## src/rtl/token_crc_ctrl.sv

```systemverilog
// Framed USB token CRC5 checker: collects the 16-bit token field bit by bit, captures
// address/endpoint and reports good/CRC-bad/length-bad once per packet at EOP.
module token_crc_ctrl (
  input  logic       clk,
  input  logic       rst,
  input  logic       start,
  input  logic       bitValid,
  input  logic       bitIn,
  input  logic       eop,
  output logic       busy,
  output logic [6:0] addr,
  output logic [3:0] endp,
  output logic       tokenValid,
  output logic       crcError,
  output logic       lengthError
);

  localparam logic [4:0] CrcInit    = 5'b11111;
  localparam logic [4:0] CrcPoly    = 5'b00101;
  localparam logic [4:0] CrcResidue = 5'b01100;
  localparam logic [4:0] FieldBits  = 5'd16;

  typedef enum logic [1:0] {StIdle, StField, StWaitEop, StReport} state_e;
  typedef enum logic [1:0] {ResNone, ResOk, ResCrc, ResLen} res_e;

  state_e     state_q, state_d;
  res_e       res_q, res_d;
  logic [4:0] crc_q, crc_d;
  logic [4:0] count_q, count_d;
  logic [6:0] addr_q, addr_d;
  logic [3:0] endp_q, endp_d;
  logic       extra_q, extra_d;

  logic       fb;
  logic [4:0] crc_next;

  assign fb       = bitIn ^ crc_q[4];
  assign crc_next = {crc_q[3:0], 1'b0} ^ (fb ? CrcPoly : 5'b00000);

  always_comb begin
    state_d = state_q;
    res_d   = res_q;
    crc_d   = crc_q;
    count_d = count_q;
    addr_d  = addr_q;
    endp_d  = endp_q;
    extra_d = extra_q;

    // start wins from any state, including REPORT, and silently drops the old packet
    if (start) begin
      state_d = StField;
      res_d   = ResNone;
      crc_d   = CrcInit;
      count_d = 5'd0;
      addr_d  = 7'd0;
      endp_d  = 4'd0;
      extra_d = 1'b0;
    end else begin
      unique case (state_q)
        StIdle: begin
        end
        StField: begin
          if (eop) begin
            state_d = StReport;
            res_d   = ResLen;
          end else if (bitValid) begin
            crc_d = crc_next;
            if (count_q < 5'd7) begin
              addr_d = {bitIn, addr_q[6:1]};
            end else if (count_q < 5'd11) begin
              endp_d = {bitIn, endp_q[3:1]};
            end
            count_d = (count_q == FieldBits) ? count_q : count_q + 5'd1;
            if (count_q == FieldBits - 5'd1) begin
              state_d = StWaitEop;
            end
          end
        end
        StWaitEop: begin
          if (eop) begin
            state_d = StReport;
            if (extra_q) begin
              res_d = ResLen;
            end else if (crc_q == CrcResidue) begin
              res_d = ResOk;
            end else begin
              res_d = ResCrc;
            end
          end else if (bitValid) begin
            extra_d = 1'b1;
          end
        end
        StReport: begin
          state_d = StIdle;
        end
        default: begin
          state_d = StIdle;
        end
      endcase
    end
  end

  always_ff @(posedge clk) begin
    if (rst) begin
      state_q <= StIdle;
      res_q   <= ResNone;
      crc_q   <= CrcInit;
      count_q <= 5'd0;
      addr_q  <= 7'd0;
      endp_q  <= 4'd0;
      extra_q <= 1'b0;
    end else begin
      state_q <= state_d;
      res_q   <= res_d;
      crc_q   <= crc_d;
      count_q <= count_d;
      addr_q  <= addr_d;
      endp_q  <= endp_d;
      extra_q <= extra_d;
    end
  end

  assign busy        = (state_q == StField) || (state_q == StWaitEop);
  assign addr        = addr_q;
  assign endp        = endp_q;
  assign tokenValid  = (state_q == StReport) && (res_q == ResOk);
  assign crcError    = (state_q == StReport) && (res_q == ResCrc);
  assign lengthError = (state_q == StReport) && (res_q == ResLen);

endmodule

```

## config.mk

```make
export PLATFORM = ihp-sg13g2
export DESIGN_NAME = token_crc_ctrl
export DESIGN_NICKNAME = d
export VERILOG_FILES = /design/src/rtl/token_crc_ctrl.sv
export SDC_FILE = /design/constraint.sdc
export NUM_CORES = 1
export LEC_CHECK = 0
export BUFFER_PORTS_ARGS = -buffer_cell sg13g2_buf_2
export CAP_MARGIN = 20
export CELL_PAD_IN_SITES_DETAIL_PLACEMENT = 1
export CELL_PAD_IN_SITES_GLOBAL_PLACEMENT = 1
export CORE_MARGIN = 20
export CORE_UTILIZATION = 40
export CTS_BUF_LIST = sg13g2_buf_8
export DETAILED_ROUTE_END_ITERATION = 8
export GPL_TIMING_DRIVEN = 0
export MAX_ROUTING_LAYER = Metal4
export PLACE_DENSITY = 0.8
export SLEW_MARGIN = 10
export SYNTH_ARGS = -nofsm -noshare
export SYNTH_HDL_FRONTEND = slang
export SYNTH_SLANG_ARGS = --single-unit
```

## constraint.sdc

```tcl
create_clock -name clk -period 1.2 [get_ports clk]
set_input_delay 0.06 -clock clk [delete_from_list [all_inputs] [get_ports clk]]
set_output_delay 0.06 -clock clk [all_outputs]
set_load 0.1 [all_outputs]
```

==> metrics.md, run 1 <==
| Metric | Value |
|---|---|
| Most common cell after layout, fill and taps aside | sg13g2_tiehi |
| Slew at the pin with the worst max-slew slack | 0.237 ns |
| Source-to-sink clock delay at the later pin of the worst-skew pair | 0.15 ns |
| Kind of start point of the critical path | flop |
| Achievable frequency | 0.915 GHz |
| Count of maximum capacitance violations | 0 |
| Total wire length | about 4200 um |
| Clock slew seen by the registers of the worst setup and hold paths | 0.03 ns |
| Longest individual stage delay on the worst path | between 0.2 and 0.25 ns |
| Number of sinks handled by clock tree synthesis | 26 |
| GR Util All Layers | 6.48% |
| Fraction of the mapped netlist area in compound gates | 3.47% |
| Synthesized-area fraction occupied by xor and xnor cells | 3.70% |
| Final routed wire length divided by cell count | 22.7 um |
| Final count of hold timing violations | 0 |
| Initial antenna violation count | 0 |
| Initial drt markers | 40 |
| Util after Layout | 53.7% |
| Count of cells along the worst register-to-register path | 6 |
| Vertical die dimension | 117 um |
| Maximum number of pins on one net before global-route repair | 9 |
| Top library cells by usage in the layout, fill and taps aside | sg13g2_tiehi, sg13g2_dfrbpq_1, sg13g2_buf_2 |
| Simple-Gate Fraction of Synth Area | 28.0% |
| IO Pins | 21 |
| Mux share of post-synthesis cell area | 9.26% |
| Worst hold slack across all endpoints | ~0.050 ns |
| Number of pins exceeding their max-slew limit in the final report | 0 |
| Cell count after synthesis | 129 |
| Headroom to the max-slew limit | 90.5% |
| Data required time at the worst endpoint | about 1.2 ns |
| Library cells used by synthesis | 25 |
| Buffer depth of the longest clock path | 2 |
| GP Congestion | approximately 0.6 |
| Via count of the first global-routing pass | between 1,000 and 1,500 |
| Crit Path Category | reg2reg |
| Kind of path behind the tightest hold check | in2reg |
| Setup violation total in the final timing report | 0 |
| Setup repair after global routing missed its margin | no |
| Synthesis-to-layout area growth | 25.2% |
| CTS H-tree depth | 2 |
| Avg Synthesized Cell Area | between 15 and 20 um2 |
| Maximum VDD drop | 2.94 mV |
| Tmin final | 1.09 ns |
| Hold path cells | 2 |
| Antenna cell count | 0 |
| Ratio of cells with drive above 1 in the final layout | 19.3% |
| Initial standard-cell utilization of the core | 42.9% |
| TritonCTS clock tree | done |
| Count of buffers from port buffering | 20 |
| Number of register bits inferred by synthesis | 26 |
| Worst clock skew | about 0.0023 ns |
| Cell chosen for the clock root | sg13g2_buf_8 |
| Sort of element at the end of the critical path | flop |
| Area of the die | 13,600 um2 |
| Part of the Yosys area used for sequential elements | 54.2% |
| Run status | complete, no violations |
| Period Utilization, post-route | between 90% and 100% |
| Area of the mapped netlist | 2350 um2 |
| Number of warnings reported in the yosys synthesis log | 1 |
| CTS Buf Count | 5 |
| Dominant combinational cell family by area after synthesis | simple AND/OR/NAND/NOR gates |
| Layout Nets | between 150 and 200 |
| Global-route wire length before repair | 7080 um |
| Number of max-fanout violations in the final report | 0 |
| Detailed-route via count | 1,011 |
| Leftover overflow at the end of global routing | 0 |
| Total negative slack for setup checks | 0 ns |
| CP Data Arrival Time | 1.12 ns |
| Slowest cell on the critical path | sg13g2_dfrbpq_2 |
| Chain of cells forming the critical path | nor2b_2 > nand2_2 > buf_4 > nor4_2 > buf_8 > mux2_1 |
| Post-DP HPWL | 3200 um |
| Antenna-violating nets left | 0 |
| Static Leakage | approximately 150 nW |
| Rows | 19 |
| Detailed-routing iteration count for the pre-antenna-repair pass | 4 |
| Final routed DRC violation total | 0 |
| Power density relative to cell area | 608 nW/um2 |
| Largest fanout on the critical path | 8 |
| Core footprint | roughly 5500 um2 |
| Via density per instance | 5.41 |
| Number of inserted filler cells in the final layout | 383 |
| X dimension of the die | 117 um |
| Number of tap instances | 0 |
-- synth_stat cells --
| master | count | area share [%] |
|---|---|---|
| sg13g2_nor3_1 | 8 | 3.1 |
| sg13g2_xor2_1 | 3 | 1.9 |
| sg13g2_nand3_1 | 7 | 2.7 |
| sg13g2_and3_1 | 3 | 1.6 |
| sg13g2_dfrbpq_1 | 26 | 54 |
| sg13g2_nand2b_1 | 5 | 1.9 |
| sg13g2_nor2b_2 | 2 | 1.1 |
| sg13g2_inv_1 | 2 | 0.46 |
| sg13g2_nor2b_1 | 2 | 0.77 |
| sg13g2_or4_1 | 1 | 0.62 |
| sg13g2_nor2_1 | 9 | 2.8 |
| sg13g2_and2_1 | 13 | 5.0 |
| sg13g2_tiehi | 1 | 0.31 |
| sg13g2_nor4_2 | 1 | 0.93 |
| sg13g2_mux2_1 | 12 | 9.3 |
| sg13g2_xnor2_1 | 3 | 1.9 |
| sg13g2_buf_1 | 2 | 0.62 |
| sg13g2_nand4_1 | 1 | 0.46 |
| sg13g2_nand2_1 | 12 | 3.7 |
| sg13g2_o21ai_1 | 1 | 0.39 |
| sg13g2_nand2_2 | 1 | 0.46 |
| sg13g2_nor4_1 | 4 | 1.9 |
| sg13g2_or2_1 | 1 | 0.39 |
| sg13g2_or3_2 | 1 | 0.62 |
| sg13g2_a21oi_1 | 8 | 3.1 |
-- flip-flops by register name (all words and copies together) (netlist names) --
name / count
addr: 7
endp: 4
res_q: 2
state_q: 2
extra_q: 1
crc_q: 5
count_q: 5
-- critical path, delay by kind of cell, from the launching register on --
family | cells | cell delay, ns
multiplexers | 1 | 0.16
buffers and inverters | 2 | 0.24
flip-flops | 1 | 0.21
AND/OR/NAND/NOR | 3 | 0.36
-- kinds of logic after synthesis --
| family | count (synthesis) |
|---|---|
| AOI/OAI and AO/OA | 9 |
| xor gates and xnor gates | 6 |
| buffers and inverters | 4 |
| DFF | 26 |
| muxes | 12 |
| other | 1 |
| and+or+nand+nor | 71 |
-- per-stage QoR --
| step | cell area, um2 | power [mW] | std cells | worst slack (ns) |
|---|---|---|---|---|
| 2_1_floorplan | 2540 | 1.24 | 154 | 0.0338 |
| 3_3_place_gp | 2720 | 1.26 | 174 | -0.180 |
| 3_5_place_dp | 2740 | 1.26 | 177 | -0.264 |
| 4_1_cts | 2930 | 1.80 | 187 | 0.0260 |
| 5_1_grt | 2940 | 1.84 | 187 | 0.0363 |
| 6_report | 2940 | 1.79 | 187 | 0.107 |
-- repair_timing --
action,4_1_cts,5_1_grt
hold endpoints to repair,0,0
pin swaps,2,1
setup buffers,3,0
resized for setup,1,3
hold buffers,0,0
endpoints found under the setup margin,11,7
-- power breakdown --
part           internal (mW)  switching (mW)
logic                 0.0318          0.0588
registers               1.16         0.00613
clock network          0.313           0.218
total                   1.51           0.283
-- path summary, 6_finish.rpt --
path              slack (ns)  startpoint         end
hold reg to reg         0.31    res_q[0]    res_q[0]
setup reg to reg        0.11  state_q[0]     addr[5]
hold / removal          0.05         rst  state_q[0]
setup / recovery        0.11  state_q[0]     addr[5]
-- layout make-up --
| class | instances | area [um2] | area share (%) |
|---|---|---|---|
| tie | 26 | 189 | 6.41 |
| sequential | 26 | 1280 | 43.3 |
| clock buffer | 5 | 118 | 4.01 |
| inverter | 2 | 10.9 | 0.370 |
| timing repair buffer | 26 | 265 | 9.00 |
| buffer | 2 | 14.5 | 0.493 |
| multi-input combinational | 98 | 1060 | 36.0 |
| clock inverter | 2 | 10.9 | 0.370 |
-- metal layers --
metal	global-route usage, %	part of all wire, %	vias to the layer above	wire (um)
Metal5	-	0	-	0
Metal2	11.7	56	444	2390
Metal4	0.0692	1.2	0	53
Metal1	-	-	552	-
Metal3	7.35	43	15	1810
(Power assumes the default switching activity.)
==> run 2: changes to the inputs <==
--- a/config.mk
+++ b/config.mk
@@ -12,10 +12,12 @@
 export CORE_MARGIN = 20
 export CORE_UTILIZATION = 40
 export CTS_BUF_LIST = sg13g2_buf_8
+export CTS_CLUSTER_DIAMETER = 120
 export DETAILED_ROUTE_END_ITERATION = 8
 export GPL_TIMING_DRIVEN = 0
 export MAX_ROUTING_LAYER = Metal4
 export PLACE_DENSITY = 0.8
+export REMOVE_ABC_BUFFERS = 1
 export SLEW_MARGIN = 10
 export SYNTH_ARGS = -nofsm -noshare
 export SYNTH_HDL_FRONTEND = slang
==> metrics.md, run 2 (synthesis results as in run 1) <==
| Metric | Value |
|---|---|
| Clock slew seen by the registers of the worst setup and hold paths | 0.03 ns (about the same) |
| Layout Nets | 192 (was 193) |
| Global-route wire length before repair | 7110 um (was 7080 um) |
| Largest fanout on the critical path | 8 (unchanged) |
| Source-to-sink clock delay at the later pin of the worst-skew pair | 0.15 ns (about the same) |
| GR Util All Layers | 6.68% (was 6.48%) |
| Ratio of cells with drive above 1 in the final layout | 18.3% (was 19.3%) |
| Final routed wire length divided by cell count | 23.7 um (was 22.7 um) |
| Achievable frequency | 0.875 GHz (was 0.915 GHz) |
| IO Pins | 21 (unchanged) |
| Antenna cell count | 0 (unchanged) |
| Antenna-violating nets left | 0 (unchanged) |
| Cell chosen for the clock root | sg13g2_buf_8 (unchanged) |
| Final count of hold timing violations | 0 (unchanged) |
| Kind of path behind the tightest hold check | in2reg (unchanged) |
| Initial antenna violation count | 0 (unchanged) |
| Kind of start point of the critical path | flop (unchanged) |
| Count of buffers from port buffering | 20 (unchanged) |
| Util after Layout | 53.1% (was 53.7%) |
| TritonCTS clock tree | done (unchanged) |
| Number of non-filler instances in the completed layout | 186 (was 187) |
| Buffer depth of the longest clock path | 2 (unchanged) |
| Headroom to the max-slew limit | 91.1% (was 90.5%) |
| Most common cell after layout, fill and taps aside | sg13g2_tiehi (unchanged) |
| Number of flip-flops under the largest register name | 7 (unchanged) |
| GP Congestion | 0.563 (was 0.602) |
| Worst clock skew | 0.00291 ns (was 0.00232 ns) |
| Maximum VDD drop | 2.08 mV (was 2.94 mV) |
| Setup violation total in the final timing report | 0 (unchanged) |
| Detailed-route via count | 1,009 (was 1,011) |
| Total wire length | 4410 um (was 4250 um) |
| Leftover overflow at the end of global routing | 0 (unchanged) |
| Data required time at the worst endpoint | 1.23 ns (about the same) |
| Tmin final | 1.14 ns (was 1.09 ns) |
| Area of the die | 13,600 um2 (unchanged) |
| Number of pins exceeding their max-slew limit in the final report | 0 (unchanged) |
| Core footprint | 5480 um2 (unchanged) |
| Initial standard-cell utilization of the core | 42.9% (unchanged) |
| Static Leakage | 157 nW (was 154 nW) |
| CTS H-tree depth | 2 (unchanged) |
| Area used by multi-input combinational logic | 1050 um2 (was 1060 um2) |
| Final routed DRC violation total | 0 (unchanged) |
| Maximum number of pins on one net before global-route repair | 9 (unchanged) |
| Number of max-fanout violations in the final report | 0 (unchanged) |
| Sort of element at the end of the critical path | flop (unchanged) |
| Vertical die dimension | 117 um (unchanged) |
| Number of cells in the design after placement | 176 (was 177) |
| CTS Buf Count | 5 (unchanged) |
| Via count of the first global-routing pass | 1,107 (was 1,106) |
| Number of sinks handled by clock tree synthesis | 26 (unchanged) |
| Worst hold slack across all endpoints | 0.0391 ns (was 0.0500 ns) |
| Overall Power | 1.79 mW (about the same) |
| Count of maximum capacitance violations | 0 (unchanged) |
| Number of inserted filler cells in the final layout | 368 (was 383) |
| Detailed-routing iteration count for the pre-antenna-repair pass | 4 (unchanged) |
| Period Utilization, post-route | 95.2% (was 91.0%) |
| Total area of sequential cells | 1280 um2 (unchanged) |
| Post-DP HPWL | 3330 um (was 3200 um) |
| Top library cells by usage in the layout, fill and taps aside | sg13g2_tiehi, sg13g2_dfrbpq_1, sg13g2_buf_2 (unchanged) |
| Via density per instance | 5.42 (was 5.41) |
| Number of tap instances | 0 (unchanged) |
| X dimension of the die | 117 um (unchanged) |
| Total negative slack for setup checks | 0 ns (unchanged) |
| Synthesis-to-layout area growth | 23.8% (was 25.2%) |
| CP Data Arrival Time | 1.17 ns (was 1.12 ns) |
| Initial drt markers | 24 (was 40) |
| Crit Path Category | reg2reg (unchanged) |
| Rows | 19 (unchanged) |
| Power density relative to cell area | 614 nW/um2 (was 608 nW/um2) |
| Run status | complete, no violations (unchanged) |
| Slew at the pin with the worst max-slew slack | 0.222 ns (was 0.237 ns) |
| Setup repair after global routing missed its margin | no (unchanged) |
-- run 2: cell count changes in the layout (fill, tap and decap cells not counted), sizes merged --
| cell | before | now |
|---|---|---|
| buf | 33 | 32 |
-- run 2: worst max-delay path, stage by stage, from the launching register on --
cell and delay [ns]:
sg13g2_dfrbpq_2 0.21, sg13g2_nor2b_2 0.13, sg13g2_nand2_2 0.09, sg13g2_buf_4 0.12, sg13g2_nor4_2 0.18, sg13g2_buf_8 0.13, sg13g2_mux2_1 0.16
-- run 2: layout make-up --
class	instances	area share [%]
multi-input combinational	98	36.1
inverter	2	0.374
clock buffer	5	4.05
tie	26	6.48
sequential	26	43.8
timing repair buffer	27	8.79
clock inverter	2	0.374
-- run 2: where the power goes --
group          internal (mW)  switching [mW]
logic                 0.0316          0.0594
registers               1.16         0.00634
clock network          0.313           0.215
-- run 2: per-stage QoR --
| stage | cell area [um2] | setup slack, ns |
|---|---|---|
| 6_report | 2910 | 0.0576 |
| 3_3_place_gp | 2700 | -0.157 |
| 5_1_grt | 2910 | 0.0161 |
| 3_5_place_dp | 2730 | -0.238 |
| 2_1_floorplan | 2520 | -0.0816 |
| 4_1_cts | 2900 | 0.0453 |
-- run 2: final timing paths --
kind / to / start / slack [ns] / depth (start not counted)
worst max register to register: addr[4] / state_q[0] / 0.06 / 6
worst min-delay path: state_q[0] / rst / 0.04 / 2
worst min register to register: extra_q / extra_q / 0.31 / 2
worst max-delay path: addr[4] / state_q[0] / 0.06 / 6
-- run 2: what timing repair did --
item | 4_1_cts | 5_1_grt
setup endpoints to repair | 11 | 8
pin swaps | 2 | 1
setup buffers | 3 | 0
cloned | 0 | 0
hold buffers | 0 | 0
gates resized for setup | 2 | 2
-- run 2: per-layer routing --
metal   wire length (um)  part of all wire, %  global-route usage [%]  up-vias
Metal3              1630                   37                    6.34        4
Metal4                 3                0.068                       0        0
Metal1                 -                    -                       -      553
Metal5                 0                    0                       -        -
Metal2              2780                   63                    13.8      452
==> run 3: changes to the inputs <==
--- a/config.mk
+++ b/config.mk
@@ -17,6 +17,7 @@
 export GPL_TIMING_DRIVEN = 0
 export MAX_ROUTING_LAYER = Metal4
 export PLACE_DENSITY = 0.8
+export RECOVER_POWER = 50
 export REMOVE_ABC_BUFFERS = 1
 export SLEW_MARGIN = 10
 export SYNTH_ARGS = -nofsm -noshare
==> metrics.md, run 3 (synthesis results as in run 1) <==
| Metric | Value |
|---|---|
| Run status | complete, no violations (unchanged) |
| Headroom to the max-slew limit | 82.9% (was 91.1%) |
| Clock slew seen by the registers of the worst setup and hold paths | 0.03 ns (about the same) |
| Number of sinks handled by clock tree synthesis | 26 (unchanged) |
| Cell chosen for the clock root | sg13g2_buf_8 (unchanged) |
| Antenna cell count | 0 (unchanged) |
| Detail Route Metal3 WL | 1610 um (was 1630 um) |
| Global-route wire length before repair | 7110 um (unchanged) |
| Static Leakage | 156 nW (was 157 nW) |
| Total area of sequential cells | 1280 um2 (unchanged) |
| Via density per instance | 5.35 (was 5.42) |
| Setup repair after global routing missed its margin | no (unchanged) |
| Slowest cell on the critical path | sg13g2_dfrbpq_2 (unchanged) |
| Crit Path Category | reg2reg (unchanged) |
| Buffers and inverters on the worst path | 2 (unchanged) |
| Number of inserted filler cells in the final layout | 373 (was 368) |
| Sort of element at the end of the critical path | flop (unchanged) |
| Initial standard-cell utilization of the core | 42.9% (unchanged) |
| IO Pins | 21 (unchanged) |
| Post-DP HPWL | 3330 um (unchanged) |
| Antenna-violating nets left | 0 (unchanged) |
| Initial drt markers | 23 (was 24) |
| Largest fanout on the critical path | 8 (unchanged) |
| Longest individual stage delay on the worst path | 0.21 ns (about the same) |
| CTS Hold Bufs | 0 (unchanged) |
| Chain of cells forming the critical path | nor2b_2 > nand2_2 > buf_4 > nor4_2 > buf_8 > mux2_1 (unchanged) |
| DR WL Metal4 | 18 um (was 3 um) |
| Final count of hold timing violations | 0 (unchanged) |
| DRT Metal2 WL | 2770 um (was 2780 um) |
| Count of buffers from port buffering | 20 (unchanged) |
| Maximum number of pins on one net before global-route repair | 9 (unchanged) |
| Final routed wire length divided by cell count | 23.6 um (was 23.7 um) |
| TritonCTS clock tree | done (unchanged) |
| Ratio of cells with drive above 1 in the final layout | 11.8% (was 18.3%) |
| Area used by multi-input combinational logic | 1050 um2 (unchanged) |
| CP Data Arrival Time | 1.17 ns (about the same) |
| Number of pins exceeding their max-slew limit in the final report | 0 (unchanged) |
| Data required time at the worst endpoint | 1.23 ns (about the same) |
| Tmin final | 1.14 ns (about the same) |
| Source-to-sink clock delay at the later pin of the worst-skew pair | 0.15 ns (about the same) |
| Rows | 19 (unchanged) |
| Most common cell after layout, fill and taps aside | sg13g2_tiehi (unchanged) |
| GR Util All Layers | 6.68% (unchanged) |
| Overall Power | 1.78 mW (was 1.79 mW) |
| GP Congestion | 0.563 (unchanged) |
| Family of cells with the greatest summed delay on the critical path | simple AND/OR/NAND/NOR gates (unchanged) |
| Top library cells by usage in the layout, fill and taps aside | sg13g2_tiehi, sg13g2_dfrbpq_1, sg13g2_buf_1 (was sg13g2_tiehi, sg13g2_dfrbpq_1, sg13g2_buf_2) |
| Layout Nets | 192 (unchanged) |
| Final routed DRC violation total | 0 (unchanged) |
| Detailed-route via count | 996 (was 1,009) |
| Number of max-fanout violations in the final report | 0 (unchanged) |
| Kind of path behind the tightest hold check | in2reg (unchanged) |
| Area of the die | 13,600 um2 (unchanged) |
| CTS Buf Count | 5 (unchanged) |
| Detailed-routing iteration count for the pre-antenna-repair pass | 4 (unchanged) |
| Period Utilization, post-route | 94.9% (was 95.2%) |
| Slew at the pin with the worst max-slew slack | 0.429 ns (was 0.222 ns) |
| Total wire length | 4400 um (was 4410 um) |
| Leftover overflow at the end of global routing | 0 (unchanged) |
| Kind of start point of the critical path | flop (unchanged) |
| Achievable frequency | 0.878 GHz (was 0.875 GHz) |
| CTS H-tree depth | 2 (unchanged) |
| Synthesis-to-layout area growth | 22.9% (was 23.8%) |
| Worst clock skew | 0.00260 ns (was 0.00291 ns) |
| Core footprint | 5480 um2 (unchanged) |
| X dimension of the die | 117 um (unchanged) |
| Setup violation total in the final timing report | 0 (unchanged) |
| Vertical die dimension | 117 um (unchanged) |
| Buffer depth of the longest clock path | 2 (unchanged) |
| Initial antenna violation count | 0 (unchanged) |
| Power density relative to cell area | 618 nW/um2 (was 614 nW/um2) |
| Via count of the first global-routing pass | 1,107 (unchanged) |
| Worst hold slack across all endpoints | 0.0402 ns (was 0.0391 ns) |
| Count of maximum capacitance violations | 0 (unchanged) |
| Maximum VDD drop | 2.08 mV (about the same) |
| Number of flip-flops under the largest register name | 7 (unchanged) |
| Number of tap instances | 0 (unchanged) |
==> run 3: worst paths after layout <==
check	to	cells after the start	start	slack, ns
hold / removal	state_q[0]	2	rst	0.04
setup reg to reg	addr[4]	6	state_q[0]	0.06
setup / recovery	addr[4]	6	state_q[0]	0.06
hold reg to reg	extra_q	2	extra_q	0.31
==> run 3: stage by stage <==
step	TNS (ns)	instance area (um2)	utilization (%)	instances	setup slack (ns)
2_1_floorplan	-0.0816	2520	-	152	-0.0816
3_3_place_gp	-1.50	2700	49.3	172	-0.157
3_5_place_dp	-2.44	2730	49.8	176	-0.238
4_1_cts	0	2900	53.0	186	0.0453
5_1_grt	0	2890	52.7	186	0.0161
6_report	0	2890	52.7	186	0.0613
==> run 3: timing repair <==
item / in CTS / in global routing
setup buffers: 3 / 0
setup endpoints to repair: 11 / 8
hold endpoints to repair: 0 / 0
resized for setup: 2 / 2
pin swaps: 2 / 1
gates cloned: 0 / 0
==> run 3: power by group <==
part | internal (mW) | total [mW] | switching, mW
clock network | 0.313 | 0.526 | 0.213
logic | 0.0315 | 0.0906 | 0.0590
registers | 1.16 | 1.17 | 0.00629
==> run 3: worst register-to-register path, stage by stage (launching register included) <==
cell             delay, ns
sg13g2_dfrbpq_2       0.21
sg13g2_nor2b_2        0.13
sg13g2_nand2_2        0.09
sg13g2_buf_4          0.12
sg13g2_nor4_2         0.18
sg13g2_buf_8          0.13
sg13g2_mux2_1         0.16
==> run 3: routing by layer <==
metal	global-route usage (%)	part of all wire, %	vias to the layer above
Metal1	-	-	553
Metal2	13.8	63	439
Metal3	6.34	37	4
Metal4	0	0.41	0
Metal5	-	0	-
==> run 3: layout make-up <==
cell class                      count  share of cell area (%)
Inverter                            2                   0.377
Tie cell                           26                    6.53
Multi-Input combinational cell     98                    36.4
Clock inverter                      2                   0.377
Clock buffer                        5                    4.08
Timing Repair Buffer               27                    8.10
Sequential cell                    26                    44.1
